==> src/rtl/onewire_txn_sequencer_if.sv <==
// Host command, read-byte stream and bit-engine signals of the 1-wire transaction sequencer.
// The sequencer connects through the slave modport; the host and bit-engine side uses master.
interface onewire_txn_sequencer_if #(
  parameter int RD_LEN_W = 4
);
  logic                start;
  logic [7:0]          cmd_rom;
  logic [7:0]          cmd_func;
  logic                two_cmd;
  logic [RD_LEN_W-1:0] rd_len;
  logic                busy;
  logic                done;
  logic                no_pres;
  logic                crc_ok;
  logic [7:0]          rx_data;
  logic                rx_valid;
  logic                rx_ready;
  logic                bit_req;
  logic [1:0]          bit_op;
  logic                bit_wdata;
  logic                bit_done;
  logic                bit_rdata;
  logic                bit_pres;

  modport master (
    output start, cmd_rom, cmd_func, two_cmd, rd_len, rx_ready,
           bit_done, bit_rdata, bit_pres,
    input  busy, done, no_pres, crc_ok, rx_data, rx_valid,
           bit_req, bit_op, bit_wdata
  );

  modport slave (
    input  start, cmd_rom, cmd_func, two_cmd, rd_len, rx_ready,
           bit_done, bit_rdata, bit_pres,
    output busy, done, no_pres, crc_ok, rx_data, rx_valid,
           bit_req, bit_op, bit_wdata
  );
endinterface

==> src/rtl/onewire_txn_sequencer.sv <==
// 1-wire transaction sequencer: RESET/presence with retries, one or two command bytes,
// then up to 2^RD_LEN_W-1 read bytes streamed out with a running Dallas CRC8 check.
module onewire_txn_sequencer #(
  parameter int PRES_RETRIES = 2,
  parameter int RD_LEN_W     = 4
) (
  input logic clk,
  input logic reset,
  onewire_txn_sequencer_if.slave bus_if
);

  typedef enum logic [2:0] {
    S_IDLE,
    S_RST,
    S_TX,
    S_RX,
    S_HOLD,
    S_DONE
  } state_e;

  localparam logic [2:0] MAX_RETRY = 3'(PRES_RETRIES);
  localparam logic [1:0] OP_RST    = 2'b00;
  localparam logic [1:0] OP_WR     = 2'b01;
  localparam logic [1:0] OP_RD     = 2'b10;

  state_e              state_q;
  logic                busy_q;
  logic                done_q;
  logic                no_pres_q;
  logic                crc_ok_q;
  logic [7:0]          rx_data_q;
  logic                rx_valid_q;
  logic                bit_req_q;
  logic [1:0]          bit_op_q;
  logic                bit_wdata_q;
  logic [7:0]          crc_q;
  logic [2:0]          retry_q;
  logic [2:0]          bit_cnt_q;
  logic [7:0]          tx_shift_q;
  logic [7:0]          rx_shift_q;
  logic [7:0]          cmd_func_q;
  logic                two_cmd_q;
  logic                second_q;
  logic [RD_LEN_W-1:0] rd_len_q;
  logic [RD_LEN_W-1:0] remain_q;

  logic                crc_fb;
  logic [7:0]          crc_d;
  logic [7:0]          rx_byte_d;
  logic                op_done;

  // Reflected CRC8 (0x8C) step and LSB-first byte assembly for the bit being returned
  always_comb begin
    crc_fb = crc_q[0] ^ bus_if.bit_rdata;
    crc_d  = {1'b0, crc_q[7:1]} ^ (crc_fb ? 8'h8C : 8'h00);
  end

  assign rx_byte_d = {bus_if.bit_rdata, rx_shift_q[7:1]};
  assign op_done   = bit_req_q && bus_if.bit_done;

  // Each engine op: raise bit_req with op/wdata, drop it after bit_done, then one idle
  // cycle naturally follows because a new request is only raised while bit_req_q is low.
  always_ff @(posedge clk or posedge reset) begin
    if (reset) begin
      state_q     <= S_IDLE;
      busy_q      <= 1'b0;
      done_q      <= 1'b0;
      no_pres_q   <= 1'b0;
      crc_ok_q    <= 1'b0;
      rx_data_q   <= 8'h00;
      rx_valid_q  <= 1'b0;
      bit_req_q   <= 1'b0;
      bit_op_q    <= OP_RST;
      bit_wdata_q <= 1'b0;
      crc_q       <= 8'h00;
      retry_q     <= 3'd0;
      bit_cnt_q   <= 3'd0;
      tx_shift_q  <= 8'h00;
      rx_shift_q  <= 8'h00;
      cmd_func_q  <= 8'h00;
      two_cmd_q   <= 1'b0;
      second_q    <= 1'b0;
      rd_len_q    <= '0;
      remain_q    <= '0;
    end else begin
      done_q <= 1'b0;
      case (state_q)
        S_IDLE: begin
          if (bus_if.start && !done_q) begin
            tx_shift_q  <= bus_if.cmd_rom;
            cmd_func_q  <= bus_if.cmd_func;
            two_cmd_q   <= bus_if.two_cmd;
            rd_len_q    <= bus_if.rd_len;
            no_pres_q   <= 1'b0;
            crc_ok_q    <= 1'b0;
            crc_q       <= 8'h00;
            retry_q     <= 3'd0;
            bit_cnt_q   <= 3'd0;
            second_q    <= 1'b0;
            busy_q      <= 1'b1;
            bit_req_q   <= 1'b1;
            bit_op_q    <= OP_RST;
            bit_wdata_q <= 1'b0;
            state_q     <= S_RST;
          end
        end
        S_RST: begin
          if (!bit_req_q) begin
            bit_req_q   <= 1'b1;
            bit_op_q    <= OP_RST;
            bit_wdata_q <= 1'b0;
          end else if (op_done) begin
            bit_req_q <= 1'b0;
            if (bus_if.bit_pres) begin
              state_q <= S_TX;
            end else if (retry_q < MAX_RETRY) begin
              retry_q <= retry_q + 3'd1;
            end else begin
              no_pres_q <= 1'b1;
              state_q   <= S_DONE;
            end
          end
        end
        S_TX: begin
          if (!bit_req_q) begin
            bit_req_q   <= 1'b1;
            bit_op_q    <= OP_WR;
            bit_wdata_q <= tx_shift_q[0];
          end else if (op_done) begin
            bit_req_q  <= 1'b0;
            tx_shift_q <= {1'b0, tx_shift_q[7:1]};
            bit_cnt_q  <= bit_cnt_q + 3'd1;
            if (bit_cnt_q == 3'd7) begin
              if (two_cmd_q && !second_q) begin
                second_q   <= 1'b1;
                tx_shift_q <= cmd_func_q;
              end else if (rd_len_q != '0) begin
                remain_q <= rd_len_q;
                state_q  <= S_RX;
              end else begin
                state_q <= S_DONE;
              end
            end
          end
        end
        S_RX: begin
          if (!bit_req_q) begin
            bit_req_q   <= 1'b1;
            bit_op_q    <= OP_RD;
            bit_wdata_q <= 1'b0;
          end else if (op_done) begin
            bit_req_q  <= 1'b0;
            rx_shift_q <= rx_byte_d;
            crc_q      <= crc_d;
            bit_cnt_q  <= bit_cnt_q + 3'd1;
            if (bit_cnt_q == 3'd7) begin
              rx_data_q  <= rx_byte_d;
              rx_valid_q <= 1'b1;
              state_q    <= S_HOLD;
            end
          end
        end
        S_HOLD: begin
          if (rx_valid_q && bus_if.rx_ready) begin
            rx_valid_q <= 1'b0;
            remain_q   <= remain_q - RD_LEN_W'(1);
            state_q    <= (remain_q == RD_LEN_W'(1)) ? S_DONE : S_RX;
          end
        end
        S_DONE: begin
          if (no_pres_q) begin
            crc_ok_q <= 1'b0;
          end else if (rd_len_q == '0) begin
            crc_ok_q <= 1'b1;
          end else begin
            crc_ok_q <= (crc_q == 8'h00);
          end
          done_q  <= 1'b1;
          busy_q  <= 1'b0;
          state_q <= S_IDLE;
        end
        default: state_q <= S_IDLE;
      endcase
    end
  end

  assign bus_if.busy      = busy_q;
  assign bus_if.done      = done_q;
  assign bus_if.no_pres   = no_pres_q;
  assign bus_if.crc_ok    = crc_ok_q;
  assign bus_if.rx_data   = rx_data_q;
  assign bus_if.rx_valid  = rx_valid_q;
  assign bus_if.bit_req   = bit_req_q;
  assign bus_if.bit_op    = bit_op_q;
  assign bus_if.bit_wdata = bit_wdata_q;

endmodule

==> src/flat_wrapper.sv <==
// flat-port wrapper written by rule: the top's interface ports become plain ports
module onewire_txn_sequencer_flat 
#(
  parameter int PRES_RETRIES = 2,
  parameter int RD_LEN_W     = 4
)
  (clk, reset, bus_if_start, bus_if_cmd_rom, bus_if_cmd_func, bus_if_two_cmd, bus_if_rd_len, bus_if_rx_ready, bus_if_bit_done, bus_if_bit_rdata, bus_if_bit_pres, bus_if_busy, bus_if_done, bus_if_no_pres, bus_if_crc_ok, bus_if_rx_data, bus_if_rx_valid, bus_if_bit_req, bus_if_bit_op, bus_if_bit_wdata);
  onewire_txn_sequencer_if #(.RD_LEN_W(RD_LEN_W)) bus_if_i ();
  input logic clk;
  input logic reset;
  input wire logic [$bits(bus_if_i.start)-1:0] bus_if_start;
  input wire logic [$bits(bus_if_i.cmd_rom)-1:0] bus_if_cmd_rom;
  input wire logic [$bits(bus_if_i.cmd_func)-1:0] bus_if_cmd_func;
  input wire logic [$bits(bus_if_i.two_cmd)-1:0] bus_if_two_cmd;
  input wire logic [$bits(bus_if_i.rd_len)-1:0] bus_if_rd_len;
  input wire logic [$bits(bus_if_i.rx_ready)-1:0] bus_if_rx_ready;
  input wire logic [$bits(bus_if_i.bit_done)-1:0] bus_if_bit_done;
  input wire logic [$bits(bus_if_i.bit_rdata)-1:0] bus_if_bit_rdata;
  input wire logic [$bits(bus_if_i.bit_pres)-1:0] bus_if_bit_pres;
  output wire logic [$bits(bus_if_i.busy)-1:0] bus_if_busy;
  output wire logic [$bits(bus_if_i.done)-1:0] bus_if_done;
  output wire logic [$bits(bus_if_i.no_pres)-1:0] bus_if_no_pres;
  output wire logic [$bits(bus_if_i.crc_ok)-1:0] bus_if_crc_ok;
  output wire logic [$bits(bus_if_i.rx_data)-1:0] bus_if_rx_data;
  output wire logic [$bits(bus_if_i.rx_valid)-1:0] bus_if_rx_valid;
  output wire logic [$bits(bus_if_i.bit_req)-1:0] bus_if_bit_req;
  output wire logic [$bits(bus_if_i.bit_op)-1:0] bus_if_bit_op;
  output wire logic [$bits(bus_if_i.bit_wdata)-1:0] bus_if_bit_wdata;
  assign bus_if_i.start = bus_if_start;
  assign bus_if_i.cmd_rom = bus_if_cmd_rom;
  assign bus_if_i.cmd_func = bus_if_cmd_func;
  assign bus_if_i.two_cmd = bus_if_two_cmd;
  assign bus_if_i.rd_len = bus_if_rd_len;
  assign bus_if_i.rx_ready = bus_if_rx_ready;
  assign bus_if_i.bit_done = bus_if_bit_done;
  assign bus_if_i.bit_rdata = bus_if_bit_rdata;
  assign bus_if_i.bit_pres = bus_if_bit_pres;
  assign bus_if_busy = bus_if_i.busy;
  assign bus_if_done = bus_if_i.done;
  assign bus_if_no_pres = bus_if_i.no_pres;
  assign bus_if_crc_ok = bus_if_i.crc_ok;
  assign bus_if_rx_data = bus_if_i.rx_data;
  assign bus_if_rx_valid = bus_if_i.rx_valid;
  assign bus_if_bit_req = bus_if_i.bit_req;
  assign bus_if_bit_op = bus_if_i.bit_op;
  assign bus_if_bit_wdata = bus_if_i.bit_wdata;
  onewire_txn_sequencer #(.PRES_RETRIES(PRES_RETRIES), .RD_LEN_W(RD_LEN_W)) u_core (.clk(clk), .reset(reset), .bus_if(bus_if_i));
endmodule
==> config.mk <==
export PLATFORM = ihp-sg13g2
export DESIGN_NAME = onewire_txn_sequencer_flat
export DESIGN_NICKNAME = d
export VERILOG_FILES = /design/src/rtl/onewire_txn_sequencer_if.sv /design/src/rtl/onewire_txn_sequencer.sv /design/src/flat_wrapper.sv
export SDC_FILE = /design/constraint.sdc
export NUM_CORES = 1
export LEC_CHECK = 0
export ABC_AREA = 1
export BUFFER_PORTS_ARGS = -buffer_cell sg13g2_buf_2
export CAP_MARGIN = 20
export CELL_PAD_IN_SITES_DETAIL_PLACEMENT = 0
export CELL_PAD_IN_SITES_GLOBAL_PLACEMENT = 1
export CORE_AREA = 30 30 146 149
export DETAILED_ROUTE_END_ITERATION = 7
export DIE_AREA = 0 0 176 179
export GPL_TIMING_DRIVEN = 0
export PLACE_DENSITY_LB_ADDON = 0.1
export SLEW_MARGIN = 20
export SYNTH_ARGS = -nofsm -noshare
export SYNTH_HDL_FRONTEND = slang
export SYNTH_SLANG_ARGS = --single-unit
==> constraint.sdc <==
create_clock -name clk -period 2.81 [get_ports clk]
set_clock_uncertainty 0.05 [all_clocks]
set_input_delay 0.1405 -clock clk [delete_from_list [all_inputs] [get_ports clk]]
set_output_delay 0.1405 -clock clk [all_outputs]
set_load 0.01 [all_outputs]
==> ihp-sg13g2_excerpts/config.mk <==
# Some lines of ihp-sg13g2/config.mk
# A value set with ?= is a default, which the design's own settings replace.
export DONT_USE_CELLS += \
sg13g2_lgcp_1 \
sg13g2_sighold \
sg13g2_slgcp_1 \
sg13g2_dfrbp_2
export IO_PLACER_V ?= Metal2
export IO_PLACER_H ?= Metal3
export MIN_ROUTING_LAYER    ?= Metal2
export MAX_ROUTING_LAYER    ?= Metal5
==> ihp-sg13g2_excerpts/tech.lef <==
# Some lines of ihp-sg13g2/lef/sg13g2_tech.lef
LAYER Metal2
  TYPE ROUTING ;
  DIRECTION VERTICAL ;
  PITCH 0.48 ;
  WIDTH 0.20 ;
END Metal2
LAYER Metal3
  TYPE ROUTING ;
  DIRECTION HORIZONTAL ;
  PITCH 0.42 ;
  WIDTH 0.20 ;
END Metal3
LAYER Metal4
  TYPE ROUTING ;
  DIRECTION VERTICAL ;
  PITCH 0.48 ;
  WIDTH 0.20 ;
END Metal4
LAYER Metal5
  TYPE ROUTING ;
  DIRECTION HORIZONTAL ;
  PITCH 0.42 ;
  WIDTH 0.20 ;
END Metal5
# Some lines of ihp-sg13g2/lef/sg13g2_stdcell.lef
SITE CoreSite
  CLASS CORE ;
  SIZE 0.48 BY 3.78 ;
END CoreSite
==> ihp-sg13g2_excerpts/setRC.tcl <==
# Some lines of ihp-sg13g2/setRC.tcl
# kohm/um and pF/um, for estimates until the routed wires are extracted.
set_layer_rc -layer Metal2 -resistance 2.53519E-03 -capacitance 1.69121E-04
set_layer_rc -layer Metal3 -resistance 1.54329E-03 -capacitance 1.82832E-04
set_layer_rc -layer Metal4 -resistance 6.31424E-04 -capacitance 1.66454E-04
set_layer_rc -layer Metal5 -resistance 6.84051E-04 -capacitance 8.57431E-05
set_wire_rc -signal -resistance 2.07259E-03 -capacitance 1.73072E-04
set_wire_rc -clock -resistance 2.48603E-03 -capacitance 1.44812E-04
==> ihp-sg13g2_excerpts/cells.lib <==
/* Parts of the Liberty data used for synthesis and timing (excerpt, values as in the source). It
   holds, for a selection of cell families, the type with the most instances after synthesis. Some
   cells of the worst setup path after synthesis are included. Delay tables are given for some arcs
   of that path, cut to the rows and columns near its slews and loads. Of an arc's conditions, only
   those that set its delay on the path are kept. Everything else is left out. */
/* ihp-sg13g2/lib/sg13g2_stdcell_typ_1p20V_25C.lib */
library (sg13g2_stdcell_typ_1p20V_25C) {
  delay_model : table_lookup;
  capacitive_load_unit (1,pf);
  leakage_power_unit : "1pW";
  time_unit : "1ns";
  voltage_unit : "1V";
  nom_temperature : 25;
  nom_voltage : 1.2;
  operating_conditions (sg13g2_stdcell_typ_1p20V_25C) {
    process : 1;
    temperature : 25;
    voltage : 1.2;
  }
  lu_table_template (TIMING_DELAY_7x7ds1) {
    variable_1 : input_net_transition;
    variable_2 : total_output_net_capacitance;
  }
  cell (sg13g2_buf_2) {
    area : 9.072;
    pin (X) {
      direction : "output";
      function : "A";
      max_capacitance : 0.6;
      timing () {
        related_pin : "A";
        timing_sense : positive_unate;
        timing_type : combinational;
        cell_rise (TIMING_DELAY_7x7ds1) {
          index_1 ("0.0186, 0.0966, 0.174");
          index_2 ("0.001, 0.0468");
          values ( \
            "0.0560683, 0.126202", \
            "0.0935084, 0.164723", \
            "0.117733, 0.190429" \
          );
        }
      }
    }
    pin (A) {
      direction : "input";
      capacitance : 0.00261926;
    }
  }
  cell (sg13g2_buf_4) {
    area : 14.5152;
    pin (X) {
      direction : "output";
      function : "A";
      max_capacitance : 1.2;
      timing () {
        related_pin : "A";
        timing_sense : positive_unate;
        timing_type : combinational;
        cell_rise (TIMING_DELAY_7x7ds1) {
          index_1 ("0.0186, 0.0966");
          index_2 ("0.001, 0.0936");
          values ( \
            "0.0708627, 0.146472", \
            "0.112562, 0.189354" \
          );
        }
      }
    }
    pin (A) {
      direction : "input";
      capacitance : 0.00370215;
    }
  }
  cell (sg13g2_dfrbpq_1) {
    area : 48.9888;
    cell_leakage_power : 510.516;
    pin (Q) {
      direction : "output";
      function : "IQ";
      max_capacitance : 0.3;
      timing () {
        related_pin : "CLK";
        timing_sense : non_unate;
        timing_type : rising_edge;
        cell_fall (TIMING_DELAY_7x7ds1) {
          index_1 ("0.0186, 0.0966");
          index_2 ("0.001, 0.0234");
          values ( \
            "0.154285, 0.209118", \
            "0.191894, 0.246853" \
          );
        }
      }
    }
    pin (CLK) {
      direction : "input";
      capacitance : 0.00276968;
    }
    pin (D) {
      direction : "input";
      capacitance : 0.00141962;
    }
    pin (RESET_B) {
      direction : "input";
      capacitance : 0.00508666;
    }
    ff (IQ,IQN) {
      clear : "RESET_B'";
      clocked_on : "CLK";
      next_state : "D";
    }
  }
  cell (sg13g2_inv_1) {
    area : 5.4432;
    cell_leakage_power : 63.0032;
    pin (Y) {
      direction : "output";
      function : "!(A)";
      max_capacitance : 0.3;
    }
    pin (A) {
      direction : "input";
      capacitance : 0.00286745;
    }
  }
  cell (sg13g2_mux2_1) {
    area : 18.144;
    pin (X) {
      direction : "output";
      function : "(!S*A0)+(S*A1)";
      max_capacitance : 0.3;
      timing () {
        related_pin : "S";
        timing_sense : negative_unate;
        timing_type : combinational;
        when : "(A0 * !A1)";
        cell_fall (TIMING_DELAY_7x7ds1) {
          index_1 ("0.0186, 0.0966");
          index_2 ("0.001, 0.0234, 0.039");
          values ( \
            "0.138607, 0.204684, 0.240811", \
            "0.171992, 0.237997, 0.274246" \
          );
        }
      }
    }
    pin (A0) {
      direction : "input";
      capacitance : 0.00278055;
    }
    pin (A1) {
      direction : "input";
      capacitance : 0.00288461;
    }
    pin (S) {
      direction : "input";
      capacitance : 0.00505031;
    }
  }
  cell (sg13g2_nand2_1) {
    area : 7.2576;
    cell_leakage_power : 81.2456;
    pin (Y) {
      direction : "output";
      function : "!(A*B)";
      max_capacitance : 0.3;
    }
    pin (A) {
      direction : "input";
      capacitance : 0.00288593;
    }
    pin (B) {
      direction : "input";
      capacitance : 0.00297812;
    }
  }
  cell (sg13g2_nand2_2) {
    area : 10.8864;
    pin (Y) {
      direction : "output";
      function : "!(A*B)";
      max_capacitance : 0.6;
      timing () {
        related_pin : "A";
        timing_sense : negative_unate;
        timing_type : combinational;
        cell_fall (TIMING_DELAY_7x7ds1) {
          index_1 ("0.0966, 0.174, 0.3294");
          index_2 ("0.001, 0.0468");
          values ( \
            "0.0486642, 0.169885", \
            "0.0604594, 0.205843", \
            "0.0763355, 0.262417" \
          );
        }
      }
    }
    pin (A) {
      direction : "input";
      capacitance : 0.00559162;
    }
    pin (B) {
      direction : "input";
      capacitance : 0.00571313;
    }
  }
  cell (sg13g2_nor2_1) {
    area : 7.2576;
    cell_leakage_power : 82.9235;
    pin (Y) {
      direction : "output";
      function : "!(A+B)";
      max_capacitance : 0.3;
    }
    pin (A) {
      direction : "input";
      capacitance : 0.00304068;
    }
    pin (B) {
      direction : "input";
      capacitance : 0.00291906;
    }
  }
  cell (sg13g2_nor2_2) {
    area : 10.8864;
    pin (Y) {
      direction : "output";
      function : "!(A+B)";
      max_capacitance : 0.3;
      timing () {
        related_pin : "B";
        timing_sense : negative_unate;
        timing_type : combinational;
        cell_rise (TIMING_DELAY_7x7ds1) {
          index_1 ("0.0186, 0.0966, 0.174");
          index_2 ("0.001, 0.0234, 0.039");
          values ( \
            "0.0310609, 0.0993172, 0.144975", \
            "0.0515849, 0.133242, 0.179925", \
            "0.062146, 0.161613, 0.212425" \
          );
        }
      }
    }
    pin (A) {
      direction : "input";
      capacitance : 0.00580332;
    }
    pin (B) {
      direction : "input";
      capacitance : 0.00560432;
    }
  }
  cell (sg13g2_o21ai_1) {
    area : 9.072;
    cell_leakage_power : 126.64;
    pin (Y) {
      direction : "output";
      function : "!((A1+A2)*B1)";
      max_capacitance : 0.3;
    }
    pin (A1) {
      direction : "input";
      capacitance : 0.00337155;
    }
    pin (A2) {
      direction : "input";
      capacitance : 0.0033406;
    }
    pin (B1) {
      direction : "input";
      capacitance : 0.00320963;
    }
  }
}
# Word level (Yosys, flattened, before mapping)
# Cells that the tools add are included.
# Widths: inputs -> output; s select.
# op_classes
add_sub_neg	3
mux	76
reduce_logical	39
magnitude_cmp	1
n_eq_ne	30
bitwise	2
# ops
cell	n
$mux 8	9
$mux 3	22
$pmux 8 s2	2
$ne 2x1->1 const B	15
$mux 4	6
$mux 1	21
$reduce_and 4->1	5
$reduce_and 6->1	3
$reduce_bool 2->1	8
$pmux 3 s5	1
$ne 2x2->1 const B	7
$pmux 1 s2	6
$pmux 3 s2	2
$reduce_and 12->1	1
$reduce_and 5->1	2
$eq 3x3->1 const B	3
$logic_not 8->1	1
$mux 2	4
$pmux 2 s4	1
$pmux 4 s2	1
$reduce_bool 4->1	2
$xor 7x8->8	1
$reduce_and 7->1	1
$add 3x1->3 const B	2
17 further kinds	25
# word_totals
inputBits	28
output_inout_bits	17
wordCells	171
ff_bits	68

# Depth between registers and ports, before layout
# depth
ltp_word	7
ltp_mapped	9
ltp_nobuf	9

# Worst setup path after synthesis
# No wires, ideal clock.
# synth_timing
path_kind	register to register
from	reg u_core.state_q[1]
to	reg u_core.rd_len_q[0]
t_required_ns	2.638
setup_time_ns	0.122
t_arrival_ns	0.935
n_path_buf	2
period_less_slack_ns	1.107
path_slack_ns	1.703
path_stages_with_launch	7
path_cell_list	dfrbpq_1 > nor2_2 > nand2_2 > nor2_2 > buf_4 > buf_2 > mux2_1
# synth_between
elab_chain_cells	2
# synth_lines
item	line	rtl
start, declared	onewire_txn_sequencer.sv:26	state_e state_q;
start signal, assigned	onewire_txn_sequencer.sv:167	state_q <= (remain_q == RD_LEN_W'(1)) ? S_DONE : S_RX;
$logic_not 3->1	onewire_txn_sequencer.sv:87	case (state_q)
$reduce_and 2->1 (no line)	--	
end signal, assigned	onewire_txn_sequencer.sv:93	rd_len_q <= bus_if.rd_len;
end, declared	onewire_txn_sequencer.sv:44	logic [RD_LEN_W-1:0] rd_len_q;
# Every way passes these cells.
# A chain may end at the register's enable or synchronous reset.

# Worst setup path in the final report
# Ends and elaborated chain as after synthesis.

# Use of the excerpt's cells after synthesis
# synth_cell_usage
lib_cell	n	total_area_um2
nand2_1	71	515.3
dfrbpq_1	67	3282.2
inv_1	42	228.6
o21ai_1	40	362.9
nor2_1	35	254.0
mux2_1	14	254.0
nor2_2	5	54.4
nand2_2	4	43.5
buf_2	4	36.3
buf_4	2	29.0
types not in the excerpt (16)	84	820.1
all cells	368	5880.4

# Worst setup path after synthesis, arc by arc
# No wires, ideal clock.
# synth_path_start
path_kind	register to register
launch_clk_at_ns	0.0000
# synth_arcs
lib_cell	arc	edge_in_out	input_slew_ns	output_load_pF	cell_delay_ns	out_arrival_ns
dfrbpq_1	CLK to Q	rise to fall	0.0000	0.0221	0.1970	0.1970
nor2_2	B to Y	fall to rise	0.0750	0.0204	0.1134	0.3104
nand2_2	A to Y	rise to fall	0.1068	0.0202	0.1023	0.4127
nor2_2	B to Y	fall to rise	0.0835	0.0096	0.0788	0.4915
buf_4	A to X	rise to rise	0.0678	0.0442	0.1328	0.6243
buf_2	A to X	rise to rise	0.0614	0.0414	0.1390	0.7633
mux2_1	S to X	rise to fall	0.0940	0.0014	0.1722	0.9355
# synth_capture
t_arrival_ns	0.9355
t_required_ns	2.6383
path_slack_ns	1.7028

==> qor.log <==
[global_routing] global-route wire length before repair 18.8 mm
[yosys] YS warnings 1
[yosys] count of state elements after synthesis 67
[outcome] violations in the final reports fanout limit
[sta] actual transition at the worst max-transition pin 295 ps
[yosys] post-synthesis average cell area 16.0 µm²
[sta] final clock period utilization by the worst path 63.6%
[setup_path] start-to-end type of the worst setup path flop to flop
[finish] core utilization of the finished layout 53.5%
[global_routing] antenna violations before repair 0
[floorplanning] initial core utilization 43.4%
[finish] Area growth, synth to finish 23.3%
[clock_network] TritonCTS clock tree built
[setup_path] WP data required 2970 ps
[pwr] peak ir drop on the vdd network 8.89 mV
[setup_path] top fanout value on the critical path 8
[place] PortBufs 44
[setup_path] endpoint kind of the worst setup timing path flop
[sta] setup-violating endpoint count in the final report 0
[global_routing] pin count of the biggest net entering global routing 17
[yosys] synthesized instance count 368
[pwr] Power Dens Cells 496 nW/µm²
[floorplanning] row count 31
[yosys] number of distinct standard cells referenced by the synthesized netlist 26
[pwr] reported leakage power 434 nW
[clock_network] clk sinks 67
[finish] final standard cell area without fillers 7250 µm²
[floorplanning] well tap count 0
[finish] layout cell share with drive strength beyond 1 16.9%
[sta] setup repair after global routing missed its margin false
[floorplanning] ports placed on the boundary 45
[floorplanning] Vert. Die Dim 179 µm
[clock_network] number of post-CTS setup repair buffers 0
[yosys] Synth Net Count 396
[sta] min Tclk post-route 1790 ps
[route] violation count after the first detailed-routing iteration 88
[route] Total Routed Length 11.8 mm
[clock_network] Inserted Clock Buffers 17
[route] total vias in the final route 2,769
[yosys] proportion of synthesized chip area in sequential cells 55.8%
[worst_hold_path] class of the tightest hold or removal check primary input to flop
[place] total placed instance area 6450 µm²
[clock_network] maximum clock insertion buffer count 2
[finish] register cell area after layout 3280 µm²
[global_routing] via count of the first global-routing pass 2,986
[setup_path] critical path arrival 1940 ps
[clock_network] Root Buffer sg13g2_buf_4
[clock_network] H-tree depth reported by CTS 4
[pwr] sum of internal, switching and leakage power 0.00360 W
[route] post-DR wirelength/cell 24.3 µm
[finish] number of diodes 0
[outcome] result of the run finished, violations left
[clock_network] CTS Hold Buffers Added 21
[finish] Filler Cell Count 784
[sta] max-fanout violation count 1
[floorplanning] chip width 176 µm
[place] global placement routability congestion 0.490
[sta] Worst slew margin 88.2%
[route] vias per cell 5.70
[route] Post-DRT Antenna Nets 0
[sta] maximum clock rate 560 MHz
[floorplanning] full die area 31,500 µm²
[clock_network] CTS resizes 0
[global_routing] gr usage total 5.31%
[yosys] cell area after technology mapping 5880 µm²
[floorplanning] core region area 13,600 µm²
[finish] combined area of the multi-input logic cells 2260 µm²
[global_routing] residual overflow from global routing 0
[finish] # nets final 503
[run] Max-Cap Viols 0
[route] Pre-Repair DR Iteration Count 4
[sta] Max Slew Vio Count 0
[sta] Total Neg Setup Slack 0 ps
[sta] total count of hold-check failures in the final report 0
[clock_network] clock latency of the later-clocked register in the worst-skew pair 330 ps
[clock_network] clock transition at the registers of the reported paths 30 ps
[setup_path] nature of the critical path startpoint flop
[place] post-detailed-placement half-perimeter wirelength 9.04 mm
[route] Post-route DRC 0
[state kept, by name (all words and copies together) (netlist names)]
| signal | flops |
|---|---|
| u_core.rd_len_q | 4 |
| u_core.bus_if.crc_ok | 1 |
| u_core.bus_if.no_pres | 1 |
| u_core.bus_if.bit_op | 2 |
| u_core.remain_q | 4 |
| u_core.bus_if.bit_wdata | 1 |
| u_core.bit_cnt_q | 3 |
| u_core.bus_if.rx_data | 8 |
| u_core.state_q | 3 |
| u_core.two_cmd_q | 1 |
| u_core.bus_if.busy | 1 |
| u_core.bus_if.bit_req | 1 |
| u_core.cmd_func_q | 8 |
| u_core.rx_shift_q | 7 |
| u_core.tx_shift_q | 8 |
| u_core.retry_q | 3 |
| u_core.second_q | 1 |
| u_core.bus_if.done | 1 |
| u_core.crc_q | 8 |
| u_core.bus_if.rx_valid | 1 |
[report_power, final]
group	switching [W]	total (W)	internal, W
clock network	0.000276	0.000719	0.000442
registers	0.000140	0.00193	0.00179
logic	0.000546	0.000944	0.000398
[critical path: stages (launching register included)]
cell	delay, ps
sg13g2_dfrbpq_1	230
sg13g2_nor2_2	140
sg13g2_nand2_2	140
sg13g2_nor2_2	90
sg13g2_buf_4	120
sg13g2_buf_1	260
sg13g2_buf_2	180
sg13g2_buf_1	230
sg13g2_mux2_1	220
[final timing paths]
path	endpoint	from	slack [ps]	depth (start not counted)
worst min register to register	u_core.retry_q[2]	u_core.retry_q[2]	230	1
worst min-delay path	u_core.state_q[2]	bus_if_rx_ready	20	4
worst max register to register	u_core.rd_len_q[0]	u_core.state_q[1]	1020	8
min in group asynchronous	u_core.tx_shift_q[7]	reset	150	3
worst max-delay path	u_core.rd_len_q[0]	u_core.state_q[1]	1020	8
max in group asynchronous	u_core.rd_len_q[0]	reset	1960	5
[Yosys cell counts]
library cell / instances / area (µm²)
sg13g2_mux2_1: 14 / 254
sg13g2_inv_4: 3 / 32.7
sg13g2_a21oi_1: 31 / 281
sg13g2_nand2b_1: 16 / 145
sg13g2_nand3_1: 15 / 136
sg13g2_dfrbpq_1: 67 / 3280
sg13g2_buf_2: 4 / 36.3
sg13g2_a22oi_1: 1 / 10.8
sg13g2_nor2_2: 5 / 54.4
sg13g2_and2_1: 1 / 9.07
sg13g2_buf_4: 2 / 29.0
sg13g2_nor4_1: 2 / 21.8
sg13g2_nor2b_1: 2 / 18.1
sg13g2_a21oi_2: 2 / 29.0
sg13g2_nand2_2: 4 / 43.5
sg13g2_o21ai_1: 40 / 363
sg13g2_nor3_2: 1 / 16.3
sg13g2_nor2_1: 35 / 254
sg13g2_nand3b_1: 2 / 25.4
sg13g2_inv_1: 42 / 229
sg13g2_nor3_1: 2 / 18.1
sg13g2_nand4_1: 1 / 10.9
sg13g2_nand2_1: 71 / 515
sg13g2_buf_1: 1 / 7.26
sg13g2_xnor2_1: 2 / 29.0
sg13g2_xor2_1: 2 / 29.0
[layout by cell type (no fill, tap or decap), types with 4 or more instances in the layout]
| cell | synthesis | routed |
|---|---|---|
| sg13g2_nor2_2 | 5 | 5 |
| sg13g2_o21ai_1 | 40 | 40 |
| sg13g2_a21oi_1 | 31 | 31 |
| sg13g2_buf_8 | 0 | 16 |
| sg13g2_dlygate4sd3_1 | 0 | 21 |
| sg13g2_nand3_1 | 15 | 15 |
| sg13g2_buf_2 | 4 | 48 |
| sg13g2_nand2b_1 | 16 | 16 |
| sg13g2_nor2_1 | 35 | 35 |
| sg13g2_inv_1 | 42 | 55 |
| sg13g2_dfrbpq_1 | 67 | 67 |
| sg13g2_nand2_2 | 4 | 4 |
| sg13g2_nand2_1 | 71 | 71 |
| sg13g2_buf_1 | 1 | 24 |
| sg13g2_mux2_1 | 14 | 14 |
[layout make-up]
class                      instances  area share, %
sequential                        67           45.3
multi-input combinational        249           31.2
timing repair buffer              88           12.5
clock buffer                      17           5.40
inverter                          45           3.60
buffer                             7           1.00
clock inverter                    13          0.976
[logic make-up (layout without fill, tap and decap cells)]
| family | Yosys count | count (layout) | synth area share, % |
|---|---|---|---|
| multiplexers | 14 | 14 | 4.32 |
| AO/OA/AOI/OAI | 74 | 74 | 11.6 |
| buffers and inverters | 52 | 170 | 5.68 |
| flip-flops | 67 | 67 | 55.8 |
| XOR/XNOR | 4 | 4 | 0.987 |
| AND/OR/NAND/NOR | 157 | 157 | 21.6 |
[metal layers]
layer,up-vias,global-route usage [%],wire length [µm]
Metal5,-,0,12
Metal4,3,0,91
Metal3,19,8.91,5530
Metal2,1278,12.8,6160
Metal1,1469,-,-
[metrics by stage]
stage,hold WS (ps),worst slack [ps],instances
after floorplan,190,1240,368
after global placement,221,686,412
after detailed placement,224,1020,435
after CTS,7.28,1020,486
after global routing,16.3,915,486
final,22.5,1020,486
Note: power is estimated with default switching activity, not from simulation.
